===== src/rtl/bcast_round_sequencer_pkg.sv =====
// bcast_round_sequencer_pkg: shared state encoding, filter codes and padding map for the broadcast round sequencer
package bcast_round_sequencer_pkg;

    typedef enum logic [2:0] {
        S_IDLE  = 3'd0,
        S_POS   = 3'd1,
        S_ARM   = 3'd2,
        S_RUN   = 3'd3,
        S_DRAIN = 3'd4,
        S_DONE  = 3'd5
    } state_e;

    localparam logic [1:0] FILT_1X1 = 2'd0;
    localparam logic [1:0] FILT_3X3 = 2'd1;
    localparam logic [1:0] FILT_5X5 = 2'd2;
    localparam logic [1:0] FILT_BAD = 2'd3;

    localparam int DRAIN_W = 4;

    // Padding is half the filter width minus one half: 1x1->0, 3x3->1, 5x5->2.
    function automatic logic [1:0] filter_padding(input logic [1:0] code);
        return (code == FILT_3X3) ? 2'd1 : (code == FILT_5X5) ? 2'd2 : 2'd0;
    endfunction

endpackage


===== src/rtl/bcast_drain_timer.sv =====
// bcast_drain_timer: 4-bit load/count-down timer with zero flag used to hold off the allocator check
// Ports:
//   clk, rst     clock, asynchronous active-low reset
//   load_i       load load_val_i (wins over counting)
//   load_val_i   value to load
//   en_i         count down by one while non-zero
//   zero_o       counter is zero
module bcast_drain_timer
    import bcast_round_sequencer_pkg::*;
(
    input  logic               clk,
    input  logic               rst,
    input  logic               load_i,
    input  logic [DRAIN_W-1:0] load_val_i,
    input  logic               en_i,
    output logic               zero_o
);

    logic [DRAIN_W-1:0] cnt_q, cnt_d;

    always_comb cnt_d = load_i ? load_val_i : (en_i && cnt_q != '0) ? cnt_q - DRAIN_W'(1) : cnt_q;

    always_ff @(posedge clk or negedge rst) begin
        if (!rst) cnt_q <= '0;
        else      cnt_q <= cnt_d;
    end

    assign zero_o = cnt_q == '0;

endmodule


===== src/rtl/bcast_round_sequencer.sv =====
// bcast_round_sequencer: steps the image broadcaster through every filter position of one layer pass
// Ports:
//   clk, rst                 clock, asynchronous active-low reset
//   start, abort             pass control from the layer controller
//   num_rounds, filter_code  pass configuration, latched on an accepted start
//   stall                    downstream backpressure, forces bcast_block
//   pos_valid, pos_advance   positioner handshake
//   bcast_round              broadcaster round-complete level
//   alloc_ready              allocators drained
//   bcast_rst, bcast_block, image_padding  broadcaster controls
//   round_idx, busy, done, aborted, cfg_err status
// Optional (BCAST_SEQ_PERF_EN): stall_cycles, round_cycles performance counters.
module bcast_round_sequencer
    import bcast_round_sequencer_pkg::*;
#(
    parameter int ROUND_W      = 16,
    parameter int DRAIN_CYCLES = 2
) (
    input  logic               clk,
    input  logic               rst,
    input  logic               start,
    input  logic               abort,
    input  logic [ROUND_W-1:0] num_rounds,
    input  logic [1:0]         filter_code,
    input  logic               stall,
    input  logic               pos_valid,
    input  logic               bcast_round,
    input  logic               alloc_ready,
    output logic               pos_advance,
    output logic               bcast_rst,
    output logic               bcast_block,
    output logic [1:0]         image_padding,
    output logic [ROUND_W-1:0] round_idx,
    output logic               busy,
    output logic               done,
    output logic               aborted,
    output logic               cfg_err
`ifdef BCAST_SEQ_PERF_EN
    ,
    output logic [31:0]        stall_cycles,
    output logic [23:0]        round_cycles
`endif
);

    state_e             state_q, state_d;
    logic [ROUND_W-1:0] num_q, num_d;
    logic [ROUND_W-1:0] idx_q, idx_d;
    logic [1:0]         pad_q, pad_d;
    logic               prev_run_q;
    logic               pos_adv_q, pos_adv_d;
    logic               aborted_q, aborted_d;
    logic               cfg_err_q, cfg_err_d;
    logic               idle, bad_cfg, accept, last, timer_zero, timer_load;

    assign idle       = state_q == S_IDLE;
    assign bad_cfg    = filter_code == FILT_BAD;
    assign accept     = idle && start && !bad_cfg;
    // num_q is never zero outside IDLE/DONE, so the subtraction cannot wrap.
    assign last       = idx_q == num_q - ROUND_W'(1);
    assign timer_load = state_q == S_RUN && state_d == S_DRAIN;

    always_comb begin
        state_d = state_q;
        case (state_q)
            S_IDLE:  if (start && !bad_cfg) state_d = (num_rounds == '0) ? S_DONE : S_POS;
            S_POS:   if (pos_valid) state_d = S_ARM;
            S_ARM:   state_d = S_RUN;
            // The first RUN cycle sees the previous round's flag, which clears on that edge.
            S_RUN:   if (prev_run_q && bcast_round) state_d = S_DRAIN;
            S_DRAIN: if (timer_zero && alloc_ready) state_d = last ? S_DONE : S_POS;
            S_DONE:  state_d = S_IDLE;
            default: state_d = S_IDLE;
        endcase
        if (abort && !idle) state_d = S_IDLE;
        num_d     = accept ? num_rounds : num_q;
        pad_d     = accept ? filter_padding(filter_code) : pad_q;
        idx_d     = accept ? '0 : (state_q == S_DRAIN && state_d == S_POS) ? idx_q + ROUND_W'(1) : idx_q;
        pos_adv_d = state_d == S_POS && state_q != S_POS;
        aborted_d = abort && !idle;
        cfg_err_d = idle && start && bad_cfg;
    end

    always_ff @(posedge clk or negedge rst) begin
        if (!rst) begin
            state_q    <= S_IDLE;
            num_q      <= '0;
            idx_q      <= '0;
            pad_q      <= '0;
            prev_run_q <= 1'b0;
            pos_adv_q  <= 1'b0;
            aborted_q  <= 1'b0;
            cfg_err_q  <= 1'b0;
        end else begin
            state_q    <= state_d;
            num_q      <= num_d;
            idx_q      <= idx_d;
            pad_q      <= pad_d;
            prev_run_q <= state_q == S_RUN;
            pos_adv_q  <= pos_adv_d;
            aborted_q  <= aborted_d;
            cfg_err_q  <= cfg_err_d;
        end
    end

    bcast_drain_timer u_drain_timer (
        .clk        (clk),
        .rst        (rst),
        .load_i     (timer_load),
        .load_val_i (DRAIN_W'(DRAIN_CYCLES)),
        .en_i       (state_q == S_DRAIN),
        .zero_o     (timer_zero)
    );

    assign pos_advance   = pos_adv_q;
    assign bcast_rst     = !(state_q == S_RUN || state_q == S_DRAIN);
    assign bcast_block   = state_q != S_RUN || stall;
    assign image_padding = pad_q;
    assign round_idx     = idx_q;
    assign busy          = !idle;
    assign done          = state_q == S_DONE;
    assign aborted       = aborted_q;
    assign cfg_err       = cfg_err_q;

`ifdef BCAST_SEQ_PERF_EN
    logic [31:0] stall_cnt_q;
    logic [23:0] round_cnt_q, round_len_q;
    logic        in_round;

    assign in_round = state_q == S_RUN || state_q == S_DRAIN;

    always_ff @(posedge clk or negedge rst) begin
        if (!rst) begin
            stall_cnt_q <= '0;
            round_cnt_q <= '0;
            round_len_q <= '0;
        end else begin
            if (accept) stall_cnt_q <= '0;
            else if (state_q == S_RUN && stall && stall_cnt_q != '1) stall_cnt_q <= stall_cnt_q + 32'd1;
            if (state_q == S_ARM) round_cnt_q <= '0;
            else if (in_round) round_cnt_q <= round_cnt_q + 24'd1;
            // Only a normal exit from DRAIN records a length; aborted rounds are discarded.
            if (state_q == S_DRAIN && (state_d == S_POS || state_d == S_DONE)) round_len_q <= round_cnt_q + 24'd1;
        end
    end

    assign stall_cycles = stall_cnt_q;
    assign round_cycles = round_len_q;
`endif

endmodule


===== config.mk =====
export PLATFORM = asap7
export DESIGN_NAME = bcast_round_sequencer
export DESIGN_NICKNAME = d
export VERILOG_FILES = /design/src/rtl/bcast_round_sequencer_pkg.sv /design/src/rtl/bcast_drain_timer.sv /design/src/rtl/bcast_round_sequencer.sv
export SDC_FILE = /design/constraint.sdc
export NUM_CORES = 1
export LEC_CHECK = 0
export BUFFER_PORTS_ARGS = -buffer_cell BUFx2_ASAP7_75t_R
export CAP_MARGIN = 20
export CORE_UTILIZATION = 62
export CORNER = TC
export DETAILED_ROUTE_END_ITERATION = 8
export PLACE_DENSITY = 0.89
export SYNTH_ARGS = -nofsm -noshare
export SYNTH_HDL_FRONTEND = slang
export SYNTH_SLANG_ARGS = --single-unit

===== constraint.sdc =====
# times in ps, capacitances in fF
create_clock -name clk -period 720 [get_ports clk]
set_input_delay 144 -clock clk [delete_from_list [all_inputs] [get_ports clk]]
set_output_delay 144 -clock clk [all_outputs]
set_load 2 [all_outputs]

# Yosys cells after proc, flatten, opt, wreduce, memory -nomap -nowiden
# Cells that the tools add are included.
# totals
regBits	45
latchBits	0
ramBits	0
mem_bits_ro	0
in_bits	26
output_inout_bits	25
word_cells	61
n_memories	0
# op_classes
n_addsub	3
multipliers	0
div	0
n_lt_le_gt_ge	0
n_eq_ne	13
shifts	0
muxes	14
bitwise_logic	0
reduce_logical	22
# ops
cell	count
2-to-1 mux 16 bit	2
2-to-1 mux 3 bit	7
adder 16 x 1 -> 16 bit, second input constant	1
equality test 16 bit	1
logical NOT 16 bit	1
subtractor 16 x 1 -> 16 bit, second input constant	1
one-hot mux 3 bit (5 select lines)	1
logical AND 1 bit	11
equality test 3 bit, second input constant	3
2-to-1 mux 4 bit	2
equality test 3 x 1 -> 1 bit, second input constant	2
equality test 3 x 2 -> 1 bit, second input constant	2
equality test 2 bit, second input constant	2
logical NOT 4 bit	1
2-to-1 mux 2 bit	2
nonzero test 2 bit	2
nonzero test 4 bit	1
subtractor 4 x 1 -> 4 bit, second input constant	1
logical NOT 1 bit	3
logical NOT 3 bit	1
inequality test 3 x 1 -> 1 bit, second input constant	1
inequality test 3 x 2 -> 1 bit, second input constant	1
equality test 2 x 1 -> 1 bit, second input constant	1
logical OR 1 bit	2

# Depth between registers and ports, before layout
# Gate-level depths: netlist of run 1.
# logic_depth
ltp_word	10
mapped_depth	11

# Cells and area by module
# From an unflattened synthesis of run 1, not the netlist that was laid out.
# hier_totals
hier_cells	304
area_unflattened_um2	42.282
# by_module_without_submodules
module	n_inst	cells_each	area_each_um2	seq_area_each_um2
bcast_round_sequencer	1	279	38.724	15.542
bcast_drain_timer	1	25	3.558	1.516

# Least setup slack after synthesis of run 1
# No wires, ideal clock.
# synth_timing
kind	register -> register
from	register num_q[6]
to	register idx_q[13] (netlist: round_idx[13])
setup_time_ps	25.7
arrival_ps	364.1
t_required_ps	694.3
setup_slack_ps	330.1
stages_incl_launch_ff	12
period_less_slack_ps	389.9
cell_sequence	DFFASRHQNx1 BUFx2 AND4x1 AND3x1 XNOR2x2 AO21x1 OR5x1 OR4x1 BUFx6f BUFx12f AO21x1 AOI21x1
# synth_between
elab_chain_len	9
# synth_lines
element	line	source
start: declaration	bcast_round_sequencer.sv:46	logic [ROUND_W-1:0] num_q, num_d;
start signal: assignment	bcast_round_sequencer.sv:95	num_q <= num_d;
subtractor 16 x 1 -> 16 bit	bcast_round_sequencer.sv:59	assign last = idx_q == num_q - ROUND_W'(1);
equality test 16 bit	bcast_round_sequencer.sv:59	
2-to-1 mux 3 bit (2 in series)	bcast_round_sequencer.sv:70	S_DRAIN: if (timer_zero && alloc_ready) state_d = last ? S_DONE : S_POS;
one-hot mux 3 bit (5 select lines)	bcast_round_sequencer.sv:64	case (state_q)
2-to-1 mux 3 bit	bcast_round_sequencer.sv:74	if (abort && !idle) state_d = S_IDLE;
equality test 3 x 1 -> 1 bit	bcast_round_sequencer.sv:77	idx_d = accept ? '0 : (state_q == S_DRAIN && state_d == S_POS) ? idx_q + ROUND_W'(1) : idx_q;
logical AND 1 bit	bcast_round_sequencer.sv:77	
nonzero test 2 bit (no source line)	--	
end signal: assignment	bcast_round_sequencer.sv:96	idx_q <= idx_d;
end: declaration	bcast_round_sequencer.sv:47	logic [ROUND_W-1:0] idx_q, idx_d;
# No other way between the ends.
# A chain may end at the register's enable or synchronous reset.

# Final worst setup path of run 1
# layout_timing
from	register num_q[0]
to	register state_q[2]
# layout_between
elab_chain_len	6
# layout_lines
element	line	source
subtractor 16 x 1 -> 16 bit	bcast_round_sequencer.sv:59	
equality test 16 bit	bcast_round_sequencer.sv:59	
2-to-1 mux 3 bit (2 in series)	bcast_round_sequencer.sv:70	
one-hot mux 3 bit (5 select lines)	bcast_round_sequencer.sv:64	
2-to-1 mux 3 bit	bcast_round_sequencer.sv:74	
net state_d[2]	bcast_round_sequencer.sv:45	state_e state_q, state_d;
end signal: assignment	bcast_round_sequencer.sv:94	state_q <= state_d;
end: declaration	bcast_round_sequencer.sv:45	
# The timed path passes the listed nets, and every way through them passes these cells.

==> results of run 1 <==
-- worst register-to-register path: stages, from the launching register on --
cell         delay [ps]
DFFASRHQNx1          92
AND3x1               47
AND3x1               31
XNOR2x2              37
AO21x1               23
OR5x1                47
OR4x1                87
AO32x1               66
NOR2x1               12
-- worst max path at each step --
stage                        start             to  depth (start not counted)
after CTS                 num_q[0]     state_q[2]                          8
after global routing      num_q[0]     state_q[2]                          8
after detailed placement  num_q[0]     state_q[2]                          8
after global placement    num_q[0]     state_q[2]                          8
final                     num_q[0]     state_q[2]                          8
after floorplan           num_q[6]  round_idx[13]                         11
-- cells by family after synthesis --
family,count (synthesis),share of synthesized area (%)
simple gates,138,29.8
buf+inv,55,7.44
xor+xnor,23,8.36
compound gates,65,15.7
other cells,1,0.0992
flops,45,38.7
-- power by group --
| group | leakage (nW) | total (mW) | switching [mW] | internal [mW] |
|---|---|---|---|---|
| clock | 0.648 | 0.0356 | 0.0225 | 0.0131 |
| combinational | 27.2 | 0.164 | 0.0745 | 0.0893 |
| sequential | 7.10 | 0.120 | 0.0323 | 0.0879 |
-- per-stage QoR --
| stage | hold WS, ps | cell area (um^2) | power (mW) |
|---|---|---|---|
| after global routing | 69.9 | 50.6 | 0.330 |
| final | 67.4 | 50.6 | 0.320 |
| after global placement | 69.9 | 50.0 | 0.281 |
| after detailed placement | 70.6 | 50.0 | 0.285 |
| after floorplan | 67.0 | 46.0 | 0.266 |
| after CTS | 67.8 | 50.6 | 0.319 |
-- state kept, by name, indices dropped and copies added, names as in the netlist --
signal / cells
pos_advance: 1
state_q: 3
u_drain_timer.cnt_q: 4
round_idx: 16
aborted: 1
cfg_err: 1
num_q: 16
prev_run_q: 1
image_padding: 2
-- final cells by class --
cell class	count	share of cell area (%)
multi-input combinational	226	46.9
sequential	45	33.7
timing repair buffer	51	7.38
tie	45	3.89
tap	60	3.46
inverter	39	3.43
clock buffer	7	1.21
-- layer usage --
| layer | track usage, % | vias up | part of all wire, % | routed length (um) |
|---|---|---|---|---|
| M1 | - | 1243 | - | - |
| M2 | 19.1 | 1800 | 33 | 273 |
| M3 | 20.5 | 199 | 53 | 440 |
| M4 | 2.33 | 44 | 8.9 | 74 |
| M5 | 3.96 | 0 | 5.7 | 48 |
| M6 | 0 | 0 | 0 | 0 |
| M7 | 0 | - | 0 | 0 |
-- cells in the mapped netlist (all sizes together), types with 10 or more instances --
library cell,count
NOR2,26
XNOR2,13
OR3,15
AND3,25
OA21,10
INV,39
AND2,13
BUF,16
NAND2,18
XOR2,10
OAI21,10
OR4,15
AO21,29
DFFASRHQN,45
==> results.sh, run 1 <==
export IMPL_dp_cells=466
export IMPL_grt_pass1_wl_um=1360
export IMPL_post_cts_resize_count=0
export IMPL_multi_input_area_um2=23.7
export IMPL_synth_area_leader_cell="DFFASRHQNx1"
export IMPL_dp_hpwl_um=640
export IMPL_cts_buffers=5
export IMPL_cp_start_kind="flop"
export IMPL_hold_viol=0
export IMPL_place_ws_ps=267
export IMPL_start_util_pct=65.1
export IMPL_arrival_ps=496
export IMPL_clk_latency_ps=55
export IMPL_final_common_cell="BUFx2"
export IMPL_async_flop_share_pct=100
export IMPL_area_growth_pct=14.7
export IMPL_report_final_slew_viol_count=0
export IMPL_drive_above_1_share_pct=29.8
export IMPL_io_pins=51
export IMPL_vias=3286
export IMPL_hold_depth=2
export IMPL_cp_cell_sequence="AND3x1 -> AND3x1 -> XNOR2x2 -> AO21x1 -> OR5x1 -> OR4x1 -> AO32x1 -> NOR2x1"
export IMPL_slowest_delay_ps=92
export IMPL_crit_top_cell="AND3x1"
export IMPL_crit_buf_inv=0
export IMPL_fp_dieH_um=10.4
export IMPL_critPathKind="flop to flop"
export IMPL_row_count=30
export IMPL_r2r_cells=8
export IMPL_worstReg2RegStart="num_q[0]"
export IMPL_slew_headroom_pct=33.0
export IMPL_grt_overflow=0
export IMPL_crit_path_end_kind="flop"
export IMPL_power_density_nw_per_um2=6320
export IMPL_regArea_um2=17.1
export IMPL_core_area_um2=67.8
export IMPL_maxCapViolCount=0
export IMPL_yosys_warnings=1
export IMPL_syn_area_um2=44.1
export IMPL_leakage_nw=34.9
export IMPL_first_pass_iters=2
export IMPL_num_antenna_cells=0
export IMPL_drtIter0Drc=90
export IMPL_hp_class="flop to flop"
export IMPL_fill_cells=370
export IMPL_timing_rr_end="state_q[2]"
export IMPL_layout_setup_ws_ps=263
export IMPL_routabilityCongestion=0.521
export IMPL_worstMarginPinSlew_ps=214
export IMPL_holdPathEnd="image_padding[0]"
export IMPL_clockBufferDepth=2
export IMPL_syn_avg_cell_area_um2=0.135
export IMPL_max_freq_ghz=2.19
export IMPL_synthCells=327
export IMPL_post_drt_wl_per_cell_um=1.77
export IMPL_postCtsHoldBufs=0
export IMPL_hp_start="image_padding[0]"
export IMPL_clk_pin_slew_ps=40
export IMPL_min_period_over_period_pct=63.5
export IMPL_die_area_um2=109
export IMPL_min_period_ps=457
export IMPL_routed_wl_um=836
export IMPL_ys_ff_latch=45
export IMPL_mostFrequentLayoutCells="BUFx2 (56), DFFASRHQNx1 (45), TIEHIx1 (45), INVx1 (37), AO21x1 (29)"
export IMPL_irDropWorstVdd_mv=1.65
export IMPL_setup_viol=0
export IMPL_portBuffers=50
export IMPL_slowest_stage="DFFASRHQNx1"
export IMPL_grt_use_total_pct=9.43
export IMPL_antenna_left=0
export IMPL_ys_flop_type="DFFASRHQNx1"
export IMPL_setup_tns_ps=0
export IMPL_h_tree_depth=2
export IMPL_clkSinkCount=45
export IMPL_drc_errors=0
export IMPL_cts_root_buf="BUFx2"
export IMPL_final_util_pct=74.6
export IMPL_status="finished, final reports clean"
export IMPL_synth_top_cells_by_area="DFFASRHQNx1 (39%), AO21x1 (5.8%), NOR2x1 (5.2%), XNOR2x2 (4.7%), AND3x1 (4.0%)"
export IMPL_grt_max_degree=46
export IMPL_skew_ps=5.97
export IMPL_routed_via_density=6.95
export IMPL_fin_nets=439
export IMPL_synth_top_area_share_pct=38.7
export IMPL_cts_tree="built"
export IMPL_r2r_setup_slack_ps=263
export IMPL_crit_fanout=18
export IMPL_cp_data_required_time_ps=759
export IMPL_grt_pass1_vias=3137
export IMPL_synth_distinct_cells=34
export IMPL_yosysSeqAreaShare_pct=38.7
export IMPL_final_cell_count_no_fill=473
export IMPL_die_w_um=10.4
export IMPL_cts_setup_buffers=0
export IMPL_crit_family="simple AND/OR/NAND/NOR gates"
export IMPL_rsz0062_at_grt="no"
No activity file was read; power rests on OpenSTA's default activity.
==> run 2: changes to the inputs <==
Settings changed: CORE_UTILIZATION 62 to 52, PLACE_DENSITY 0.89 to 0.8.
Clock period 720 ps to 420 ps, I/O delays scaled along.
==> results.sh, run 2 (same netlist as run 1, synthesis figures left out) <==
export IMPL_status="finished, final reports clean"
export IMPL_hp_class="input port to flop"
export IMPL_irDropWorstVdd_mv=3.29
export IMPL_setup_viol=0
export IMPL_antenna_left=0
export IMPL_timing_rr_end="state_q[2]"
export IMPL_area_growth_pct=19.5
export IMPL_drc_errors=0
export IMPL_routed_via_density=6.61
export IMPL_min_period_over_period_pct=97.1
export IMPL_first_pass_iters=2
export IMPL_io_pins=51
export IMPL_maxCapViolCount=0
export IMPL_max_freq_ghz=2.45
export IMPL_post_drt_wl_per_cell_um=1.74
export IMPL_setup_tns_ps=0
export IMPL_drive_above_1_share_pct=33.3
export IMPL_num_antenna_cells=0
export IMPL_clkSinkCount=45
export IMPL_vias=3310
export IMPL_drtIter0Drc=68
export IMPL_p_seq_share_pct=32.7
export IMPL_grt_pass1_wl_um=1390
export IMPL_p_int_mw=0.349
export IMPL_routabilityCongestion=0.532
export IMPL_final_common_cell="BUFx2"
export IMPL_cts_tree="built"
export IMPL_fin_nets=461
export IMPL_layout_setup_ws_ps=12.3
export IMPL_slew_headroom_pct=33.4
export IMPL_routed_wl_um=873
export IMPL_r2r_cells=9
export IMPL_core_area_um2=81.8
export IMPL_crit_path_end_kind="flop"
export IMPL_cts_root_buf="BUFx2"
export IMPL_hold_viol=0
export IMPL_worstMarginPinSlew_ps=213
export IMPL_die_w_um=11.2
export IMPL_place_ws_ps=12.1
export IMPL_arrival_ps=445
export IMPL_r2r_setup_slack_ps=12
export IMPL_holdPathEnd="cfg_err"
export IMPL_final_util_pct=64.4
export IMPL_grt_overflow=0
export IMPL_clockBufferDepth=2
export IMPL_row_count=33
export IMPL_fp_dieH_um=11.2
export IMPL_cp_start_kind="flop"
export IMPL_skew_ps=6.14
export IMPL_h_tree_depth=2
export IMPL_report_final_slew_viol_count=0
export IMPL_hp_start="start"
export IMPL_die_area_um2=126
export IMPL_critPathKind="flop to flop"
export IMPL_portBuffers=50
export IMPL_grt_max_degree=46
export IMPL_mostFrequentLayoutCells="BUFx2 (56), DFFASRHQNx1 (45), TIEHIx1 (45), INVx1 (37), AO21x1 (29)"
export IMPL_clk_pin_slew_ps=39
export IMPL_rsz0062_at_grt="no"
export IMPL_grt_use_total_pct=8.54
export IMPL_pwr_share_comb_pct=56.9
export IMPL_cp_data_required_time_ps=457
export IMPL_p_switching_mw=0.225
export IMPL_leakage_nw=38.2
export IMPL_p_sw_share_pct=39.2
export IMPL_dp_hpwl_um=696
export IMPL_crit_fanout=18
export IMPL_total_power_mw=0.574
export IMPL_power_density_nw_per_um2=10900
export IMPL_grt_pass1_vias=3174
export IMPL_clk_latency_ps=55
export IMPL_hold_depth=2
export IMPL_min_period_ps=408
export IMPL_p_clk_share_pct=10.5
export IMPL_worstReg2RegStart="num_q[4]"
export IMPL_cts_buffers=5
export IMPL_start_util_pct=53.9
## run 2: per-layer routing
layer / GRT usage, % / vias up / routed length (um) / part of all wire (%)
M6: 0 / 0 / 0 / 0
M2: 16.8 / 1792 / 283 / 32
M4: 2.65 / 43 / 84 / 9.6
M7: 0 / - / 0 / 0
M1: - / 1287 / - / -
M3: 19.6 / 188 / 471 / 54
M5: 2.21 / 0 / 34 / 3.9
## run 2: area by class of cell
cell class	instances	area, um^2
Multi-Input combinational cell	226	23.7
Tap cell	66	1.92
Clock buffer	7	0.612
Inverter	39	1.74
Tie cell	45	1.97
Fill cell	459	29.1
Sequential cell	45	17.1
Timing Repair Buffer	73	5.69
## run 2: worst max path at each step
stage / slack (ps) / start / to / cells past startpoint
4_1_cts: 9 / num_q[4] / state_q[2] / 9
2_1_floorplan: 30 / num_q[6] / round_idx[13] / 11
6_report: 12 / num_q[4] / state_q[2] / 9
3_3_place_gp: 22 / num_q[4] / state_q[2] / 9
5_1_grt: 3 / num_q[4] / state_q[2] / 9
3_5_place_dp: 12 / num_q[4] / state_q[2] / 9
## run 2: power groups by stage
stage	Clock, mW	Sequential (mW)	Combinational (mW)
after floorplan	0	0.188	0.268
after global placement	0	0.192	0.310
after detailed placement	0	0.193	0.313
after CTS	0.0604	0.189	0.314
after global routing	0.0638	0.190	0.340
final	0.0600	0.187	0.327
## run 2: critical path, cell delays in order, from the launching register on
cell         delay (ps)
DFFASRHQNx1          82
AND4x1               45
AND3x1               29
XNOR2x2              37
AO21x1               22
OR5x1                47
OR4x1                39
BUFx4f               31
AO32x1               42
NOR2x1               12
## run 2: timing repair
action	CTS	global route
hold buffers	0	0
setup buffers	0	5
gates resized for setup	0	1
setup endpoints to repair	0	1
## run 2: stage by stage
stage               instances  hold WS (ps)  cell area, um^2
finish                    501          42.3             52.7
global route              501          38.3             52.7
CTS                       496          40.7             52.2
detailed placement        489          71.4             51.6
global placement          489          70.3             51.6
floorplan                 371          62.8             46.0
==> run 3: changes to the inputs <==
Settings changed: SYNTH_HIERARCHICAL set to 1, SYNTH_MINIMUM_KEEP_SIZE set to 0.
==> results.sh, run 3 <==
export IMPL_yosys_warnings=33
export IMPL_fin_area_um2=52.8
export IMPL_synth_most_common_cell="DFFASRHQNx1"
export IMPL_min_period_over_period_pct=98.5
export IMPL_postPlaceCellArea_um2=51.5
export IMPL_synth_distinct_cells=40
export IMPL_p_seq_share_pct=32.9
export IMPL_io_pins=51
export IMPL_start_util_pct=52.9
export IMPL_ys_ff_latch=45
export IMPL_crit_path_end_kind="flop"
export IMPL_max_freq_ghz=2.42
export IMPL_report_final_slew_viol_count=0
export IMPL_slowest_delay_ps=75
export IMPL_final_util_pct=66.1
export IMPL_final_common_cell="BUFx2"
export IMPL_synthCells=304
export IMPL_syn_avg_cell_area_um2=0.139
export IMPL_ys_flop_type="DFFASRHQNx1"
export IMPL_routed_via_density=6.39
export IMPL_slew_headroom_pct=36.0
export IMPL_die_area_um2=121
export IMPL_core_area_um2=79.9
export IMPL_cp_cell_sequence="AND4x2 -> AND4x1 -> XNOR2x2 -> OR4x1 -> OR5x2 -> NAND2x2 -> BUFx3 -> OAI21x1 -> OA211x2"
export IMPL_crit_fanout=14
export IMPL_hp_class="input port to flop"
export IMPL_wl_m3_um=424
export IMPL_p_sw_share_pct=38.4
export IMPL_synth_common_cells="DFFASRHQNx1 (45), INVx1 (39), AO21x1 (25)"
export IMPL_synth_top_cells_by_area="DFFASRHQNx1 (40%), XNOR2x2 (6.4%), AO21x1 (5.2%), INVx1 (4.0%), NOR2x1 (3.9%)"
export IMPL_antenna_left=0
export IMPL_num_antenna_cells=0
export IMPL_arrival_ps=467
export IMPL_drc_errors=0
export IMPL_setup_viol=0
export IMPL_routabilityCongestion=0.583
export IMPL_row_count=33
export IMPL_grt_overflow=0
export IMPL_p_int_mw=0.333
export IMPL_h_tree_depth=2
export IMPL_clockBufferDepth=2
export IMPL_mostFrequentLayoutCells="BUFx2 (56), TIEHIx1 (46), DFFASRHQNx1 (45), INVx1 (39), BUFx3 (36)"
export IMPL_async_flop_share_pct=100
export IMPL_clk_pin_slew_ps=43
export IMPL_grt_max_degree=46
export IMPL_portBuffers=50
export IMPL_wl_m4_um=88
export IMPL_post_drt_wl_per_cell_um=1.65
export IMPL_cts_tree="built"
export IMPL_skew_ps=7.17
export IMPL_irDropWorstVdd_mv=2.89
export IMPL_yosysSeqAreaShare_pct=40.3
export IMPL_place_ws_ps=1.93
export IMPL_p_switching_mw=0.208
export IMPL_synth_top_area_share_pct=40.3
export IMPL_clkSinkCount=45
export IMPL_grt_pass1_wl_um=1360
export IMPL_status="finished, final reports clean"
export IMPL_cts_root_buf="BUFx2"
export IMPL_critPathKind="flop to flop"
export IMPL_fp_dieH_um=11.0
export IMPL_hold_viol=0
export IMPL_drtIter0Drc=53
export IMPL_syn_area_um2=42.3
export IMPL_die_w_um=11.0
export IMPL_grt_pass1_vias=3071
export IMPL_cp_data_required_time_ps=473
export IMPL_slowest_stage="DFFASRHQNx1"
export IMPL_pwr_share_comb_pct=56.1
export IMPL_drive_above_1_share_pct=38.9
export IMPL_area_growth_pct=24.9
export IMPL_routed_wl_um=827
export IMPL_r2r_cells=9
export IMPL_grt_use_total_pct=8.42
export IMPL_total_power_mw=0.541
export IMPL_fin_nets=460
export IMPL_wl_m2_um=293
export IMPL_p_clk_share_pct=11.0
export IMPL_maxCapViolCount=0
export IMPL_min_period_ps=414
export IMPL_first_pass_iters=4
export IMPL_cp_start_kind="flop"
export IMPL_cts_buffers=5
export IMPL_layout_setup_ws_ps=6.24
export IMPL_dp_hpwl_um=672
export IMPL_synth_area_leader_cell="DFFASRHQNx1"
export IMPL_vias=3200
export IMPL_leakage_nw=39.9
export IMPL_clk_latency_ps=58
export IMPL_power_density_nw_per_um2=10200
export IMPL_worstMarginPinSlew_ps=205
export IMPL_hold_depth=2
export IMPL_postCtsHoldBufs=0
-- run 3: changes by cell type in the layout (fill, tap and decap cells not counted), sizes merged, moves of 5 or more --
cell	before	now
AND3	25	19
BUF	80	93
NAND2	18	13
NOR2	26	19
OA211	4	9
OR4	15	9
XNOR2	13	18
XOR2	10	5
-- run 3: worst paths after layout --
kind	from	endpoint	slack, ps
worst max-delay path	num_q[2]	round_idx[3]	6
worst min-delay path	start	cfg_err	37
worst max register to register	num_q[2]	round_idx[3]	6
worst min register to register	image_padding[0]	image_padding[0]	68
max in group asynchronous	rst	num_q[14]	314
min in group asynchronous	rst	round_idx[6]	55
-- run 3: repair_timing --
| item | CTS | global route |
|---|---|---|
| cloned | 0 | 0 |
| pin swaps | 1 | 1 |
| gates resized for setup | 0 | 1 |
| setup buffers | 3 | 4 |
| endpoints found under the setup margin | 3 | 6 |
-- run 3: per-stage QoR --
stage	hold WS, ps	cells	setup TNS [ps]
after floorplan	62.8	350	0
after global placement	71.4	486	0
after detailed placement	71.6	486	0
after CTS	36.4	497	0
after global routing	33.3	501	-2.19
final	36.7	501	0
-- run 3: worst max-delay path: cells and delay by family, from the launching register on --
family,cells,cell delay (ps)
compound gates,2,46
xor+xnor,1,39
buf+inv,1,29
flops,1,75
simple gates,5,220
-- run 3: kinds of logic (layout without fill, tap and decap cells) --
| logic type | Yosys count | in the layout | share of synthesized area (%) |
|---|---|---|---|
| xor gates and xnor gates | 23 | 23 | 8.76 |
| other | 3 | 49 | 0.310 |
| DFF | 45 | 45 | 40.3 |
| and+or+nand+nor | 113 | 113 | 25.8 |
| AOI/OAI and AO/OA | 69 | 69 | 18.1 |
| buffers and inverters | 51 | 136 | 6.66 |
-- run 3: power groups by stage --
stage          sequential [mW]  combinational [mW]  clock [mW]
3_5_place_dp             0.182               0.298           0
3_3_place_gp             0.182               0.294           0
6_report                 0.178               0.303      0.0597
4_1_cts                  0.178               0.301      0.0604
2_1_floorplan            0.193               0.213           0
5_1_grt                  0.180               0.317      0.0638
-- run 3: routing by layer --
metal | part of all wire [%] | up-vias | track usage [%]
M1 | - | 1248 | -
M2 | 35 | 1756 | 17.6
M3 | 51 | 172 | 18.1
M4 | 11 | 24 | 3.22
M5 | 2.5 | 0 | 2.05
M6 | 0 | 0 | 0
M7 | 0 | - | 0
-- run 3: final cells by class --
cell class | instances | area, um^2
timing repair buffer | 87 | 6.94
inverter | 41 | 1.82
tap | 66 | 1.92
clock buffer | 6 | 0.437
clock inverter | 2 | 0.175
multi-input combinational | 205 | 22.3
fill | 431 | 27.1
tie | 49 | 2.14
sequential | 45 | 17.1
